`src/rtl/cpu_button_driver_if.sv`:
```
// Button-side bundle between the game logic and the autonomous opponent.
// The game side owns enable and the position feeds; the bot owns the buttons and debug state.
interface cpu_button_driver_if;
    logic       enable;
    logic [9:0] target_pos;
    logic [9:0] player_pos;
    logic       hl_button;
    logic       hr_button;
    logic [2:0] bot_state;

    modport master (
        output enable,
        output target_pos,
        output player_pos,
        input  hl_button,
        input  hr_button,
        input  bot_state
    );

    modport slave (
        input  enable,
        input  target_pos,
        input  player_pos,
        output hl_button,
        output hr_button,
        output bot_state
    );
endinterface

```
`src/rtl/cpu_button_driver.sv`:
```
// Autonomous opponent: waits, decides a direction toward a clamped target, holds one
// active-low button until arrival, edge or timeout, then cools down with both released.
module cpu_button_driver #(
    parameter int PLAYER_RADIUS   = 25,
    parameter int DEADBAND        = 4,
    parameter int REACTION_CYCLES = 200000,
    parameter int MAX_PUSH_CYCLES = 5000000,
    parameter int COOLDOWN_CYCLES = 100000
) (
    input  logic                 clk,
    input  logic                 rst,
    cpu_button_driver_if.slave   bus
);

    localparam logic [2:0] ST_WAIT     = 3'd0;
    localparam logic [2:0] ST_PUSH_L   = 3'd1;
    localparam logic [2:0] ST_PUSH_R   = 3'd2;
    localparam logic [2:0] ST_COOLDOWN = 3'd3;

    localparam int MAX_A       = (REACTION_CYCLES > MAX_PUSH_CYCLES) ? REACTION_CYCLES : MAX_PUSH_CYCLES;
    localparam int TIMER_TOP_I = (MAX_A > COOLDOWN_CYCLES) ? MAX_A : COOLDOWN_CYCLES;
    localparam int TIMER_W     = $clog2(TIMER_TOP_I + 1);

    localparam logic [TIMER_W-1:0] TIMER_TOP   = TIMER_W'(TIMER_TOP_I);
    localparam logic [TIMER_W-1:0] TIMER_ONE   = TIMER_W'(1);
    localparam logic [TIMER_W-1:0] TIMER_ZERO  = TIMER_W'(0);
    localparam logic [TIMER_W-1:0] REACT_LAST  = TIMER_W'(REACTION_CYCLES - 1);
    localparam logic [TIMER_W-1:0] PUSH_LAST   = TIMER_W'(MAX_PUSH_CYCLES - 1);
    localparam logic [TIMER_W-1:0] COOL_LAST   = TIMER_W'(COOLDOWN_CYCLES - 1);

    // All position arithmetic is 11 bits wide so right-edge sums never overflow.
    localparam logic [10:0]        LEFT_EDGE   = 11'(144 + PLAYER_RADIUS);
    localparam logic [10:0]        RIGHT_EDGE  = 11'(660 - PLAYER_RADIUS);
    localparam logic [10:0]        DB_U        = 11'(DEADBAND);
    localparam logic signed [10:0] DB_POS      = 11'(DEADBAND);
    localparam logic signed [10:0] DB_NEG      = 11'(0 - DEADBAND);

    logic [2:0]          state_r;
    logic [2:0]          next_state_s;
    logic [TIMER_W-1:0]  timer_r;
    logic [10:0]         tgt_r;
    logic                hl_r;
    logic                hr_r;
    logic                hl_next_s;
    logic                hr_next_s;
    logic                timer_clr_s;
    logic                tgt_load_s;
    logic [10:0]         clamp_s;
    logic [10:0]         player_ext_s;
    logic signed [10:0]  diff_s;

    function automatic logic [10:0] clamp_pos(input logic [9:0] pos);
        logic [10:0] p;
        p = {1'b0, pos};
        if (p < LEFT_EDGE) begin
            clamp_pos = LEFT_EDGE;
        end else if (p > RIGHT_EDGE) begin
            clamp_pos = RIGHT_EDGE;
        end else begin
            clamp_pos = p;
        end
    endfunction

    assign player_ext_s  = {1'b0, bus.player_pos};
    assign bus.hl_button = hl_r;
    assign bus.hr_button = hr_r;
    assign bus.bot_state = state_r;

    // State, timer, latched target and button registers.
    always_ff @(posedge clk) begin
        if (rst) begin
            state_r <= ST_WAIT;
            timer_r <= TIMER_ZERO;
            tgt_r   <= LEFT_EDGE;
            hl_r    <= 1'b1;
            hr_r    <= 1'b1;
        end else begin
            state_r <= next_state_s;
            hl_r    <= hl_next_s;
            hr_r    <= hr_next_s;
            if (timer_clr_s || (next_state_s != state_r)) begin
                timer_r <= TIMER_ZERO;
            end else if (timer_r != TIMER_TOP) begin
                timer_r <= timer_r + TIMER_ONE;
            end else begin
                timer_r <= timer_r;
            end
            if (tgt_load_s) begin
                tgt_r <= clamp_s;
            end else begin
                tgt_r <= tgt_r;
            end
        end
    end

    // Next-state decision, push stop conditions and parking on disable.
    always_comb begin
        next_state_s = state_r;
        timer_clr_s  = 1'b0;
        tgt_load_s   = 1'b0;
        clamp_s      = clamp_pos(bus.target_pos);
        diff_s       = clamp_s - player_ext_s;
        if (!bus.enable) begin
            next_state_s = ST_WAIT;
            timer_clr_s  = 1'b1;
        end else begin
            case (state_r)
                ST_WAIT: begin
                    if (timer_r == REACT_LAST) begin
                        tgt_load_s = 1'b1;
                        if (diff_s > DB_POS) begin
                            next_state_s = ST_PUSH_R;
                        end else if (diff_s < DB_NEG) begin
                            next_state_s = ST_PUSH_L;
                        end else begin
                            next_state_s = ST_WAIT;
                            timer_clr_s  = 1'b1;
                        end
                    end else begin
                        next_state_s = ST_WAIT;
                    end
                end
                ST_PUSH_R: begin
                    if ((player_ext_s + DB_U >= tgt_r) || (player_ext_s >= RIGHT_EDGE) ||
                        (timer_r == PUSH_LAST)) begin
                        next_state_s = ST_COOLDOWN;
                    end else begin
                        next_state_s = ST_PUSH_R;
                    end
                end
                ST_PUSH_L: begin
                    if ((player_ext_s <= tgt_r + DB_U) || (player_ext_s <= LEFT_EDGE) ||
                        (timer_r == PUSH_LAST)) begin
                        next_state_s = ST_COOLDOWN;
                    end else begin
                        next_state_s = ST_PUSH_L;
                    end
                end
                ST_COOLDOWN: begin
                    if (timer_r == COOL_LAST) begin
                        next_state_s = ST_WAIT;
                    end else begin
                        next_state_s = ST_COOLDOWN;
                    end
                end
                default: begin
                    next_state_s = ST_WAIT;
                end
            endcase
        end
    end

    // Button levels decoded from the upcoming state so they register together with it.
    always_comb begin
        hl_next_s = 1'b1;
        hr_next_s = 1'b1;
        case (next_state_s)
            ST_PUSH_L: hl_next_s = 1'b0;
            ST_PUSH_R: hr_next_s = 1'b0;
            default: begin
                hl_next_s = 1'b1;
                hr_next_s = 1'b1;
            end
        endcase
    end

endmodule

```
`src/flat_wrapper.sv`:
```
// flat-port wrapper written by rule: the top's interface ports become plain ports
module cpu_button_driver_flat 
#(
    parameter int PLAYER_RADIUS   = 25,
    parameter int DEADBAND        = 4,
    parameter int REACTION_CYCLES = 200000,
    parameter int MAX_PUSH_CYCLES = 5000000,
    parameter int COOLDOWN_CYCLES = 100000
)
  (clk, rst, bus_enable, bus_target_pos, bus_player_pos, bus_hl_button, bus_hr_button, bus_bot_state);
  cpu_button_driver_if bus_i ();
  input  logic clk;
  input  logic rst;
  input wire logic [$bits(bus_i.enable)-1:0] bus_enable;
  input wire logic [$bits(bus_i.target_pos)-1:0] bus_target_pos;
  input wire logic [$bits(bus_i.player_pos)-1:0] bus_player_pos;
  output wire logic [$bits(bus_i.hl_button)-1:0] bus_hl_button;
  output wire logic [$bits(bus_i.hr_button)-1:0] bus_hr_button;
  output wire logic [$bits(bus_i.bot_state)-1:0] bus_bot_state;
  assign bus_i.enable = bus_enable;
  assign bus_i.target_pos = bus_target_pos;
  assign bus_i.player_pos = bus_player_pos;
  assign bus_hl_button = bus_i.hl_button;
  assign bus_hr_button = bus_i.hr_button;
  assign bus_bot_state = bus_i.bot_state;
  cpu_button_driver #(.PLAYER_RADIUS(PLAYER_RADIUS), .DEADBAND(DEADBAND), .REACTION_CYCLES(REACTION_CYCLES), .MAX_PUSH_CYCLES(MAX_PUSH_CYCLES), .COOLDOWN_CYCLES(COOLDOWN_CYCLES)) u_core (.clk(clk), .rst(rst), .bus(bus_i));
endmodule
```
`config.mk`:
```
export PLATFORM = ihp-sg13g2
export DESIGN_NAME = cpu_button_driver_flat
export DESIGN_NICKNAME = d
export VERILOG_FILES = /design/src/rtl/cpu_button_driver_if.sv /design/src/rtl/cpu_button_driver.sv /design/src/flat_wrapper.sv
export SDC_FILE = /design/constraint.sdc
export NUM_CORES = 1
export LEC_CHECK = 0
export BUFFER_PORTS_ARGS = -buffer_cell sg13g2_buf_2
export CORE_MARGIN = 20
export CORE_UTILIZATION = 55
export DETAILED_ROUTE_END_ITERATION = 7
export PLACE_DENSITY = 0.74
export SYNTH_ARGS = -nofsm -noshare
export SYNTH_HDL_FRONTEND = slang
export SYNTH_SLANG_ARGS = --single-unit
export TNS_END_PERCENT = 30
```
`constraint.sdc`:
```
create_clock -name clk -period 8.1 [get_ports clk]
set_input_delay 1.62 -clock clk [delete_from_list [all_inputs] [get_ports clk]]
set_output_delay 1.62 -clock clk [all_outputs]
set_load 0.005 [all_outputs]
```
Word level (Yosys, flattened, before mapping)
Cells that the tools add are included.
{ "word_totals": {"regBits": 39, "out_inout_bits": 5, "wordCells": 54} }
{ "op_classes": {"add_sub_neg": 4, "magnitude_cmp": 8, "eq_ne": 10, "mux": 20, "n_reduce_logical": 7} }
{ "op_table": {"columns": ["cell", "count"], "rows": [
  ["$add 23x1->23 const B", 1],
  ["$eq 23x17->1 const B", 1],
  ["$eq 23x18->1 const B", 1],
  ["$eq 23x23->1 const B", 1],
  ["$ne 23x23->1 const B", 1],
  ["$mux 1", 12],
  ["$pmux 3 s4", 1],
  ["$add 10x3->11 const B", 1],
  ["$add 11x3->11 const B", 1],
  ["$ge 11x11->1", 1],
  ["$gt 11x4->1 const B", 1],
  ["$le 10x11->1", 1],
  ["$lt 11x3->1 const B", 1],
  ["$mux 11", 1],
  ["$sub 11x10->11", 1],
  ["$ge 10x10->1 const B", 1],
  ["$gt 10x10->1 const B", 1],
  ["$le 10x8->1 const B", 1],
  ["$lt 10x8->1 const B", 1],
  ["$mux 10", 1],
  ["$eq 3x2->1 const B", 3],
  ["$mux 3", 3],
  ["$eq 3x1->1 const B", 2],
  ["$logic_or 1x1->1", 5],
  ["4 further kinds", 5]
]} }

Longest topological paths before layout
Gate-level depths: netlist (run 1).
{ "logic_depth": {"depth_word": 13, "mapped_depth": 17, "depth_no_buf": 12} }

Worst setup path after synthesis (run 1)
Ideal clock, no wire load.
{ "synth_timing": {"kind": "input port to flip-flop", "start": "input port bus_target_pos[6]", "end": "register u_core.timer_r[11]", "arrival_ps": 3613, "required_time_ps": 7980, "setup_slack_ps": 4367, "path_stages": 16, "cell_sequence": "buf_8 > a21o_1 > a221oi_1 > buf_4 > or3_2 > nand3_1 > a21o_1 > buf_8 > a221oi_1 > nor3_2 > nand2b_2 > a221oi_1 > nor3_2 > nor3_2 > buf_8 > and4_1"} }
{ "synth_via": {"elab_chain_len": 13, "word_cells_on_any_way": 20, "classes_between": "1 x add/sub; 4 x order compare; 1 x eq/ne; 12 x mux; 2 x reduce/logical"} }
{ "synth_rtl": {"columns": ["item", "line", "rtl"], "rows": [
  ["start: declaration", "flat_wrapper.sv:15", "input wire logic [$bits(bus_i.target_pos)-1:0] bus_target_pos;"],
  ["$gt 10x10->1", "cpu_button_driver.sv:57", "end else if (p > RIGHT_EDGE) begin"],
  ["$mux 10", "cpu_button_driver.sv:57", null],
  ["$mux 11 *", "cpu_button_driver.sv:55", "if (p < LEFT_EDGE) begin"],
  ["$sub 11x10->11 *", "cpu_button_driver.sv:102", "diff_s = clamp_s - player_ext_s;"],
  ["$lt 11x3->1", "cpu_button_driver.sv:113", "end else if (diff_s < DB_NEG) begin"],
  ["$mux 1", "cpu_button_driver.sv:113", null],
  ["$mux 3", "cpu_button_driver.sv:111", "if (diff_s > DB_POS) begin"],
  ["$mux 3", "cpu_button_driver.sv:109", "if (timer_r == REACT_LAST) begin"],
  ["$pmux 3 s4", "cpu_button_driver.sv:107", "case (state_r)"],
  ["$mux 3", "cpu_button_driver.sv:103", "if (!bus.enable) begin"],
  ["$ne 3x3->1", "cpu_button_driver.sv:81", "if (timer_clr_s || (next_state_s != state_r)) begin"],
  ["$logic_or 1x1->1 *", "cpu_button_driver.sv:81", null],
  ["$reduce_or 2->1 (no line) *", null, null],
  ["end signal: assignment", "cpu_button_driver.sv:84", "timer_r <= timer_r + TIMER_ONE;"],
  ["end signal: assignment", "cpu_button_driver.sv:86", "timer_r <= timer_r;"],
  ["end: declaration", "cpu_button_driver.sv:40", "logic [TIMER_W-1:0] timer_r;"]
]} }
Every way passes the cells marked *; elsewhere a longest branch is shown, timed or not.
A chain may end at the register's enable or synchronous reset.

Worst setup path in the final report (run 1)
{ "layout_timing": {"start": "input port bus_target_pos[8]", "end": "register u_core.timer_r[0]"} }
The elaborated chain is that of the path after synthesis.

==> results of run 1 <==
## worst max-delay path, delay by kind of cell
kind	cells	cell delay, ns
and+or+nand+nor	8	1.10
AOI/OAI and AO/OA	4	0.83
buffers and inverters	5	0.74
## logic make-up after synthesis
group                  share of synthesized area, %
multiplexers                                   2.10
flip-flops                                     25.5
AO/OA/AOI/OAI                                  17.3
AND/OR/NAND/NOR                                38.5
buffers and inverters                          9.61
XOR/XNOR                                       6.75
other                                         0.205
## how the worst max path moves through the flow
stage,start,endpoint,slack (ns),cells after the start
2_1_floorplan,bus_target_pos[6],u_core.timer_r[11]$_SDFFE_PP0P_,4.37,16
3_3_place_gp,bus_target_pos[8],u_core.timer_r[0]$_SDFFE_PP0P_,3.89,17
3_5_place_dp,bus_target_pos[8],u_core.timer_r[0]$_SDFFE_PP0P_,3.77,17
4_1_cts,bus_target_pos[8],u_core.timer_r[0]$_SDFFE_PP0P_,3.99,17
5_1_grt,bus_target_pos[8],u_core.timer_r[0]$_SDFFE_PP0P_,3.71,18
6_report,bus_target_pos[8],u_core.timer_r[0]$_SDFFE_PP0P_,3.91,17
## layout make-up
class                      instances  area (um^2)
fill                             716         4990
multi-input combinational        450         4590
sequential                        37         1810
timing repair buffer              53          432
tie                               38          276
inverter                          31          171
clock buffer                       9          131
clock inverter                     3         16.3
## flip-flops by register name (all words and copies together) (netlist names)
| register | cells |
|---|---|
| u_core.tgt_r | 10 |
| u_core.bus.hl_button | 1 |
| u_core.bus.hr_button | 1 |
| u_core.timer_r | 23 |
| u_core.bus.bot_state | 2 |
## cell usage in the layout, fill, tap and decap left out, types with 3 or more instances in the layout
cell type	netlist	routed
sg13g2_a21o_1	11	11
sg13g2_a21oi_1	41	41
sg13g2_a221oi_1	12	12
sg13g2_a22oi_1	17	17
sg13g2_and2_1	24	24
sg13g2_and3_1	25	25
sg13g2_and4_1	11	11
sg13g2_buf_1	23	27
sg13g2_buf_2	3	26
sg13g2_buf_4	8	9
sg13g2_dfrbpq_1	37	37
sg13g2_inv_1	30	33
sg13g2_mux2_1	6	6
sg13g2_nand2_1	42	42
sg13g2_nand2b_1	13	13
sg13g2_nand3_1	38	38
sg13g2_nand3b_1	7	7
sg13g2_nand4_1	14	14
sg13g2_nor2_1	62	62
sg13g2_nor2b_1	8	8
sg13g2_nor3_1	9	9
sg13g2_nor3_2	4	4
sg13g2_nor4_1	8	8
sg13g2_o21ai_1	38	38
sg13g2_or2_1	11	11
sg13g2_or3_1	3	3
sg13g2_tiehi	1	37
sg13g2_xnor2_1	23	23
sg13g2_xor2_1	10	10
## through the flow
stage	total power [W]	utilization, %	instances	worst slack [ns]
after global routing	0.000421	59.8	621	3.71
final	0.000403	59.8	621	3.91
after CTS	0.000404	59.8	621	3.99
after floorplan	0.000306	-	598	4.37
after detailed placement	0.000319	58.6	609	3.77
after global placement	0.000317	58.6	609	3.89
## power by group through the flow
stage	Combinational (W)	Clock, W	Sequential, W
after floorplan	0.0000597	0	0.000246
after global placement	0.0000710	0	0.000246
after detailed placement	0.0000729	0	0.000246
after CTS	0.0000732	0.0000882	0.000243
after global routing	0.0000832	0.0000948	0.000243
final	0.0000754	0.0000845	0.000243
## routing by layer
layer	GRT usage (%)	up-vias	part of all wire [%]
Metal2	21.2	1850	51
Metal1	-	2070	-
Metal3	13.2	154	45
Metal4	0.0971	0	4.4
Metal5	0	-	0
==> impl_results.rst, run 1 <==
.. list-table::
   :header-rows: 1

   * - Metric
     - Value
   * - Result of the run
     - complete, no violations
   * - Global-route wire length before repair
     - 23,700 um
   * - Number of max-capacitance violations reported
     - 0
   * - Unrepaired setup endpoints after global routing
     - false
   * - Port Buf Inserts
     - 26
   * - Part of the total power dissipated in sequential elements
     - 60.3%
   * - Clock Power Share
     - 21.0%
   * - Full die area
     - 23,600 um^2
   * - Number of design-rule violations left by the first detailed-router iteration
     - 355
   * - Top post-synthesis cells by area
     - sg13g2_dfrbpq_1 (26%), sg13g2_nor2_1 (6.3%), sg13g2_a21oi_1 (5.2%), sg13g2_nand3_1 (4.9%), sg13g2_o21ai_1 (4.9%)
   * - Cell type contributing the most total cell area after synthesis
     - sg13g2_dfrbpq_1
   * - Power dissipated by switching net loads
     - 0.0000899 W
   * - Startpoint type of the worst setup path
     - primary input
   * - Max-slew violation count
     - 0
   * - Syn_area_per_cell
     - 12.6 um^2
   * - Total power per unit cell area
     - 54.3 nW/um^2
   * - Most frequent cells after synthesis
     - sg13g2_nor2_1 (62), sg13g2_nand2_1 (42), sg13g2_a21oi_1 (41)
   * - Final period utilization
     - 51.7%
   * - Initial Utilization
     - 57.1%
   * - Final net count
     - 643
   * - Detailed-placement wirelength estimate
     - 11,700 um
   * - Clock buffers created by TritonCTS
     - 9
   * - Area share of the largest cell type after synthesis
     - 25.5%
   * - Source of the worst register-to-register timing path
     - u_core.timer_r[12]$_SDFFE_PP0P_
   * - Library cell used as clock root buffer
     - sg13g2_buf_4
   * - Critical setup path kind
     - in2reg
   * - FMAX
     - 239 MHz
   * - Post-route minimum period
     - 4.19 ns
   * - Remaining DRCs
     - 0
   * - Pint
     - 0.000313 W
   * - Cell-by-cell listing of the critical path
     - buf_2, buf_1, or2_1, a221oi_1, buf_1, or4_1, nand3_1, a21o_1, a221oi_1, nor3_2, nand2b_2, a221oi_1, nor3_2, nor3_2, buf_1, buf_1, and4_1
   * - Fraction of the yosys area taken by sequential cells
     - 25.5%
   * - Cell area after synthesis
     - 7100 um^2
   * - Max Root-Sink Buffers
     - 2
   * - Transition time of the tightest slew-check pin
     - 0.396 ns
   * - Detailed-routed wire length on Metal4
     - 626 um
   * - Worst hold path startpoint
     - u_core.tgt_r[1]$_SDFFE_PP0P_
   * - Sinks on Clock Net
     - 37
   * - Layout cell share with drive strength beyond 1
     - 8.37%
   * - Area after DPL
     - 7280 um^2
   * - Maximum ir drop on the vdd rail
     - 1.14 mV
   * - Metal2 Routed Length
     - 7250 um
   * - Routed Metal3 length
     - 6450 um
   * - Final wirelength
     - 14,300 um
   * - Hold slack
     - 0.306 ns
   * - Clock transition at path regs
     - 0.04 ns
   * - Setup-violating endpoint count in the final report
     - 0
   * - Boundary Pins
     - 28
   * - Avg Vias per Cell
     - 6.56
   * - Static leakage power
     - 334 nW
   * - Antenna viol nets, final
     - 0
   * - Antenna violations before repair
     - 0
   * - Final setup skew
     - 0.00396 ns
   * - Critical path required time
     - 8.20 ns
   * - Worst Setup End Kind
     - register
   * - CP Max Fanout
     - 8
   * - Avg WL per Cell
     - 23.1 um
   * - Vias after detailed routing
     - 4,074
   * - Number of levels the H-tree was split into
     - 3
   * - Switching part of the total power
     - 22.3%
   * - Latest clock arrival within the worst-skew pair
     - 0.22 ns
   * - Total global routing track utilization
     - 8.39%
   * - Number of synthesis warnings
     - 1
   * - Number of antenna cells inserted
     - 0
   * - Reg2Reg Depth
     - 12
   * - Final Wtd Congestion
     - 0.494
   * - Mapped Cells
     - 562
   * - DIE HEIGHT
     - 154 um
   * - Setup total negative slack
     - 0 ns
   * - Maximum cell stage delay along the critical path
     - 0.24 ns
   * - Cell variety after synth
     - 43
   * - Number of hold violations in the final report
     - 0
   * - Row Count
     - 29
   * - Critical-path top delay cell
     - sg13g2_a21o_1
   * - Most common cell on crit path
     - sg13g2_buf_1
   * - Clock tree from TritonCTS
     - built
   * - Destination of the worst hold path
     - u_core.tgt_r[1]$_SDFFE_PP0P_
   * - Most frequently used cell type in the post-synthesis netlist
     - sg13g2_nor2_1
   * - Number of buffers added to fix hold violations after cts
     - 0
   * - Total global routing overflow
     - 0
   * - Register-to-Register Setup Slack
     - 5.73 ns
   * - Pin count of the biggest net entering global routing
     - 9
   * - Worst hold stages
     - 2
   * - Post-CTS setup buffers
     - 0
   * - Synthesis-to-finish area growth
     - 4.63%
   * - Well-Tap Cells
     - 0
   * - Max-fanout violation count
     - 0
   * - Number of synthesized register bits
     - 37
   * - Width of the die
     - 154 um
   * - Headroom to the max-slew limit
     - 84.2%
   * - Combinational group share of total power
     - 18.7%
   * - Endpoint arrival time on the critical path
     - 4.29 ns
   * - RR Endpoint
     - u_core.timer_r[6]$_SDFFE_PP0P_
   * - Drt pass-1 iters
     - 4
   * - Floorplan core area
     - 12,400 um^2
   * - Cell area after layout
     - 7420 um^2
   * - Main flop type after synthesis
     - sg13g2_dfrbpq_1
   * - Worst min path class
     - reg2reg
   * - Via count of the first global-routing pass
     - 3,991
   * - CTS-repair resized insts
     - 0
(Power assumes the default switching activity.)
==> run 2, diff against run 1 <==
==> constraint.sdc (replaced) <==
create_clock -name clk -period 4.3 [get_ports clk]
set_input_delay 0.86 -clock clk [delete_from_list [all_inputs] [get_ports clk]]
set_output_delay 0.86 -clock clk [all_outputs]
set_load 0.005 [all_outputs]
==> impl_results.rst, run 2 (same netlist as run 1, synthesis figures left out) <==
.. list-table::
   :header-rows: 1

   * - Metric
     - Value
   * - Final Wtd Congestion
     - 0.510
   * - Transition time of the tightest slew-check pin
     - 0.346 ns
   * - FMAX
     - 294 MHz
   * - Clock transition at path regs
     - 0.04 ns
   * - Combinational group share of total power
     - 18.6%
   * - Number of hold violations in the final report
     - 0
   * - Pin count of the biggest net entering global routing
     - 9
   * - Number of antenna cells inserted
     - 0
   * - Post-CTS setup buffers
     - 0
   * - Number of design-rule violations left by the first detailed-router iteration
     - 379
   * - Via count of the first global-routing pass
     - 3,967
   * - Pint
     - 0.000589 W
   * - Largest Register
     - u_core.timer_r
   * - Clock tree from TritonCTS
     - built
   * - Boundary Pins
     - 28
   * - Clock buffers created by TritonCTS
     - 9
   * - Width of the die
     - 154 um
   * - Routed Metal3 length
     - 6530 um
   * - Post-route worst setup slack
     - 0.895 ns
   * - Total global routing overflow
     - 0
   * - Antenna violations before repair
     - 0
   * - Total global routing track utilization
     - 8.41%
   * - Antenna viol nets, final
     - 0
   * - Critical setup path kind
     - in2reg
   * - Row Count
     - 29
   * - Setup-violating endpoint count in the final report
     - 0
   * - Number of cells in the finished layout apart from fillers
     - 621
   * - Endpoint arrival time on the critical path
     - 3.51 ns
   * - Post-route minimum period
     - 3.41 ns
   * - Worst hold path startpoint
     - u_core.tgt_r[1]$_SDFFE_PP0P_
   * - Avg WL per Cell
     - 23.0 um
   * - Area after DPL
     - 7280 um^2
   * - Number of flip-flops in the largest register
     - 23
   * - Metal2 Routed Length
     - 7070 um
   * - Drt pass-1 iters
     - 4
   * - Max Root-Sink Buffers
     - 2
   * - Final period utilization
     - 79.2%
   * - Switching part of the total power
     - 22.6%
   * - Port Buf Inserts
     - 26
   * - Sinks on Clock Net
     - 37
   * - Maximum ir drop on the vdd rail
     - 1.06 mV
   * - Startpoint type of the worst setup path
     - primary input
   * - RR Endpoint
     - u_core.timer_r[22]$_SDFFE_PP0P_
   * - Destination of the worst hold path
     - u_core.tgt_r[1]$_SDFFE_PP0P_
   * - Number of levels the H-tree was split into
     - 3
   * - Well-Tap Cells
     - 0
   * - Worst hold stages
     - 2
   * - Layout cell share with drive strength beyond 1
     - 8.37%
   * - Critical path required time
     - 4.41 ns
   * - Final setup skew
     - 0.00691 ns
   * - Number of max-capacitance violations reported
     - 0
   * - Post-layout util
     - 59.8%
   * - CP Max Fanout
     - 8
   * - Detailed-routed wire length on Metal4
     - 666 um
   * - CTS-repair resized insts
     - 0
   * - Number of buffers added to fix hold violations after cts
     - 0
   * - Worst Setup End Kind
     - register
   * - Library cell used as clock root buffer
     - sg13g2_buf_4
   * - Source of the worst register-to-register timing path
     - u_core.timer_r[2]$_SDFFE_PP0P_
   * - Clock Power Share
     - 21.3%
   * - Reg2Reg Depth
     - 12
   * - DIE HEIGHT
     - 154 um
   * - Register-to-Register Setup Slack
     - 1.93 ns
   * - Cell area after layout
     - 7420 um^2
   * - Power dissipated by switching net loads
     - 0.000172 W
   * - Synthesis-to-finish area growth
     - 4.63%
   * - Total power per unit cell area
     - 103 nW/um^2
   * - Post-placement cell count
     - 609
   * - Part of the total power dissipated in sequential elements
     - 60.1%
   * - Detailed-placement wirelength estimate
     - 11,600 um
   * - Avg Vias per Cell
     - 6.49
   * - Headroom to the max-slew limit
     - 86.2%
   * - Max-slew violation count
     - 0
   * - Unrepaired setup endpoints after global routing
     - false
   * - Most frequent cells in the layout
     - sg13g2_nor2_1 (62), sg13g2_nand2_1 (42), sg13g2_a21oi_1 (41)
   * - Floorplan core area
     - 12,400 um^2
   * - Final-layout fill cell count
     - 716
   * - Most common cell after layout, fill and taps aside
     - sg13g2_nor2_1
   * - Global-route wire length before repair
     - 23,600 um
   * - Final net count
     - 643
   * - Static leakage power
     - 335 nW
   * - Setup total negative slack
     - 0 ns
   * - Max-fanout violation count
     - 0
   * - Worst min path class
     - reg2reg
   * - Full die area
     - 23,600 um^2
   * - Initial Utilization
     - 57.1%
   * - Latest clock arrival within the worst-skew pair
     - 0.23 ns
   * - Result of the run
     - complete, no violations
   * - Final wirelength
     - 14,300 um
   * - Vias after detailed routing
     - 4,028
   * - Setup Slack @ Placement
     - 0.716 ns
   * - Remaining DRCs
     - 0
run 2: cell counts in the layout (fill, tap and decap cells not counted):
Identical to the previous run, type by type.
run 2: worst max path at each step:
stage | start | endpoint | depth (start not counted)
after global routing | bus_target_pos[8] | u_core.timer_r[0]$_SDFFE_PP0P_ | 17
after detailed placement | bus_target_pos[8] | u_core.timer_r[0]$_SDFFE_PP0P_ | 17
after global placement | bus_target_pos[8] | u_core.timer_r[0]$_SDFFE_PP0P_ | 17
after floorplan | bus_target_pos[6] | u_core.timer_r[11]$_SDFFE_PP0P_ | 16
after CTS | bus_target_pos[8] | u_core.timer_r[0]$_SDFFE_PP0P_ | 17
final | bus_target_pos[7] | u_core.timer_r[0]$_SDFFE_PP0P_ | 16
run 2: cell type report:
cell class	count	area, um^2	share of cell area [%]
Clock buffer	9	131	1.76
Clock inverter	3	16.3	0.220
Inverter	31	171	2.30
Multi-Input combinational cell	450	4590	61.8
Sequential cell	37	1810	24.4
Tie cell	38	276	3.71
Timing Repair Buffer	53	432	5.82
run 2: metal layers:
layer	vias up	track usage, %	part of all wire, %
Metal1	2065	-	-
Metal2	1831	20.9	50
Metal3	130	13.4	46
Metal4	2	0.291	4.7
Metal5	-	0	0.13
run 2: power by group through the flow:
stage	logic, W	clock network, W	registers, W
global placement	0.000134	0	0.000464
detailed placement	0.000137	0	0.000464
finish	0.000142	0.000162	0.000458
floorplan	0.000112	0	0.000463
CTS	0.000138	0.000168	0.000458
global route	0.000157	0.000180	0.000457
run 2: stage by stage:
stage | power [W] | hold slack (ns)
2_1_floorplan | 0.000576 | 0.278
3_3_place_gp | 0.000597 | 0.292
3_5_place_dp | 0.000601 | 0.301
4_1_cts | 0.000764 | 0.315
5_1_grt | 0.000795 | 0.344
6_report | 0.000762 | 0.314
run 2: worst max-delay path, cell delays in order:
cell and delay, ns:
sg13g2_buf_2 0.08, sg13g2_buf_1 0.12, sg13g2_or2_2 0.17, sg13g2_a22oi_1 0.23, sg13g2_nand3b_1 0.29, sg13g2_nand2_1 0.11, sg13g2_a21o_1 0.20, sg13g2_a221oi_1 0.13
sg13g2_nor3_2 0.16, sg13g2_nand4_1 0.17, sg13g2_a221oi_1 0.26, sg13g2_nor3_2 0.08, sg13g2_nor3_2 0.10, sg13g2_buf_1 0.17, sg13g2_buf_1 0.19, sg13g2_and4_1 0.17
==> run 3, diff against run 2 <==
==> constraint.sdc (replaced) <==
create_clock -name clk -period 3.25 [get_ports clk]
set_input_delay 0.65 -clock clk [delete_from_list [all_inputs] [get_ports clk]]
set_output_delay 0.65 -clock clk [all_outputs]
set_load 0.005 [all_outputs]
==> impl_results.rst, run 3 (same netlist as run 1, synthesis figures left out) <==
.. list-table::
   :header-rows: 1

   * - Metric
     - Value
   * - Full die area
     - 23,600 um^2
   * - Clock transition at path regs
     - 0.04 ns
   * - Total global routing overflow
     - 0
   * - Worst Setup End Kind
     - register
   * - Metal2 Routed Length
     - 6810 um
   * - Number of design-rule violations left by the first detailed-router iteration
     - 255
   * - Antenna viol nets, final
     - 0
   * - Number of hold violations in the final report
     - 0
   * - Post-route worst setup slack
     - 0.264 ns
   * - Boundary Pins
     - 28
   * - CTS-repair resized insts
     - 0
   * - Endpoint arrival time on the critical path
     - 3.09 ns
   * - Width of the die
     - 154 um
   * - Latest clock arrival within the worst-skew pair
     - 0.22 ns
   * - Drt pass-1 iters
     - 4
   * - Unrepaired setup endpoints after global routing
     - false
   * - Global-route wire length before repair
     - 22,800 um
   * - Number of flip-flops in the largest register
     - 23
   * - RR Endpoint
     - u_core.timer_r[22]$_SDFFE_PP0P_
   * - Vias after detailed routing
     - 3,991
   * - Clock buffers created by TritonCTS
     - 9
   * - Final wirelength
     - 13,600 um
   * - CP Max Fanout
     - 8
   * - Max Root-Sink Buffers
     - 2
   * - Final Wtd Congestion
     - 0.501
   * - Crit path from
     - bus_target_pos[2]
   * - Detailed-routed wire length on Metal4
     - 357 um
   * - Post-CTS setup buffers
     - 0
   * - Startpoint type of the worst setup path
     - primary input
   * - Largest Register
     - u_core.timer_r
   * - Register-to-Register Setup Slack
     - 0.88 ns
   * - Sinks on Clock Net
     - 37
   * - Well-Tap Cells
     - 0
   * - Layout cell share with drive strength beyond 1
     - 8.44%
   * - Initial Utilization
     - 57.1%
   * - Via count of the first global-routing pass
     - 3,961
   * - Number of levels the H-tree was split into
     - 3
   * - Top routing layer in use
     - Metal5
   * - Maximum ir drop on the vdd rail
     - 1.13 mV
   * - Synthesis-to-finish area growth
     - 5.37%
   * - Post-placement cell count
     - 616
   * - Number of max-capacitance violations reported
     - 0
   * - Transition time of the tightest slew-check pin
     - 0.411 ns
   * - Port Buf Inserts
     - 26
   * - Critical setup path kind
     - in2reg
   * - Avg Vias per Cell
     - 6.36
   * - Post-layout util
     - 60.2%
   * - Most common cell after layout, fill and taps aside
     - sg13g2_nor2_1
   * - Library cell used as clock root buffer
     - sg13g2_buf_4
   * - Number of cells in the finished layout apart from fillers
     - 628
   * - Number of buffers added to fix hold violations after cts
     - 0
   * - FMAX
     - 335 MHz
   * - Worst min path class
     - reg2reg
   * - Number of antenna cells inserted
     - 0
   * - Setup total negative slack
     - 0 ns
   * - Hold slack
     - 0.312 ns
   * - Clock tree from TritonCTS
     - built
   * - Static leakage power
     - 331 nW
   * - Final setup skew
     - 0.00630 ns
   * - Critical path required time
     - 3.35 ns
   * - Max-fanout violation count
     - 0
   * - Total power per unit cell area
     - 134 nW/um^2
   * - Headroom to the max-slew limit
     - 83.6%
   * - DIE HEIGHT
     - 154 um
   * - Pin count of the biggest net entering global routing
     - 9
   * - Final-layout fill cell count
     - 722
   * - Floorplan core area
     - 12,400 um^2
   * - Detailed-placement wirelength estimate
     - 11,200 um
   * - Final period utilization
     - 91.9%
   * - Remaining DRCs
     - 0
   * - Antenna violations before repair
     - 0
   * - Worst setup path endpoint
     - u_core.timer_r[20]$_SDFFE_PP0P_
   * - Final net count
     - 650
   * - Setup-violating endpoint count in the final report
     - 0
   * - Result of the run
     - complete, no violations
   * - Source of the worst register-to-register timing path
     - u_core.timer_r[1]$_SDFFE_PP0P_
   * - Reg2Reg Depth
     - 12
   * - Total global routing track utilization
     - 8.08%
   * - Max-slew violation count
     - 0
   * - Avg WL per Cell
     - 21.7 um
   * - Routed Metal3 length
     - 6450 um
   * - Setup Slack @ Placement
     - 0.0847 ns
   * - Most frequent cells in the layout
     - sg13g2_nor2_1 (62), sg13g2_nand2_1 (42), sg13g2_a21oi_1 (41)
   * - Row Count
     - 29
   * - Post-route minimum period
     - 2.99 ns
==> run 3: changes by cell type in the layout (fill, tap and decap cells not counted), sizes merged <==
cell | before | now
buf | 62 | 69
==> run 3: routing by layer <==
metal,GRT usage [%],vias up
Metal4,0,4
Metal5,0,-
Metal1,-,2074
Metal2,19.7,1809
Metal3,13.4,104
==> run 3: where the power goes <==
part | total (W) | switching (W) | internal [W]
sequential | 0.000606 | 0.000000932 | 0.000605
clock | 0.000206 | 0.000102 | 0.000104
combinational | 0.000187 | 0.000115 | 0.0000722
total | 0.000999 | 0.000217 | 0.000782
==> run 3: how the worst min path moves through the flow <==
| stage | from | end | slack [ns] | cells past startpoint |
|---|---|---|---|---|
| floorplan | u_core.tgt_r[1]$_SDFFE_PP0P_ | u_core.tgt_r[1]$_SDFFE_PP0P_ | 0.28 | 2 |
| global placement | u_core.tgt_r[1]$_SDFFE_PP0P_ | u_core.tgt_r[1]$_SDFFE_PP0P_ | 0.29 | 2 |
| detailed placement | u_core.tgt_r[1]$_SDFFE_PP0P_ | u_core.tgt_r[1]$_SDFFE_PP0P_ | 0.30 | 2 |
| CTS | u_core.tgt_r[1]$_SDFFE_PP0P_ | u_core.tgt_r[1]$_SDFFE_PP0P_ | 0.31 | 2 |
| global route | u_core.tgt_r[1]$_SDFFE_PP0P_ | u_core.tgt_r[1]$_SDFFE_PP0P_ | 0.34 | 2 |
| finish | u_core.tgt_r[1]$_SDFFE_PP0P_ | u_core.tgt_r[1]$_SDFFE_PP0P_ | 0.31 | 2 |
==> run 3: cell type report <==
type                       instances  area, um^2  area share (%)
clock buffer                       9         131            1.75
clock inverter                     3        16.3           0.218
sequential                        37        1810            24.2
multi-input combinational        450        4590            61.3
tie                               38         276            3.69
inverter                          31         171            2.28
timing repair buffer              60         484            6.48
==> run 3: per-stage QoR <==
stage | power (W) | area [um^2]
floorplan | 0.000762 | 7360
global placement | 0.000791 | 7330
detailed placement | 0.000795 | 7330
CTS | 0.00100 | 7480
global route | 0.00104 | 7480
finish | 0.000999 | 7480
==> run 3: worst max-delay path: stages <==
cell and delay (ns):
sg13g2_buf_2 0.08, sg13g2_or3_1 0.17, sg13g2_a221oi_1 0.21, sg13g2_buf_1 0.19
sg13g2_a22oi_1 0.14, sg13g2_and2_2 0.14, sg13g2_a21o_1 0.17, sg13g2_buf_1 0.15
sg13g2_a21oi_1 0.09, sg13g2_a221oi_1 0.10, sg13g2_a21o_1 0.13, sg13g2_a221oi_1 0.22
sg13g2_nor3_2 0.09, sg13g2_nor3_2 0.10, sg13g2_buf_1 0.13, sg13g2_buf_1 0.18
sg13g2_and3_1 0.14
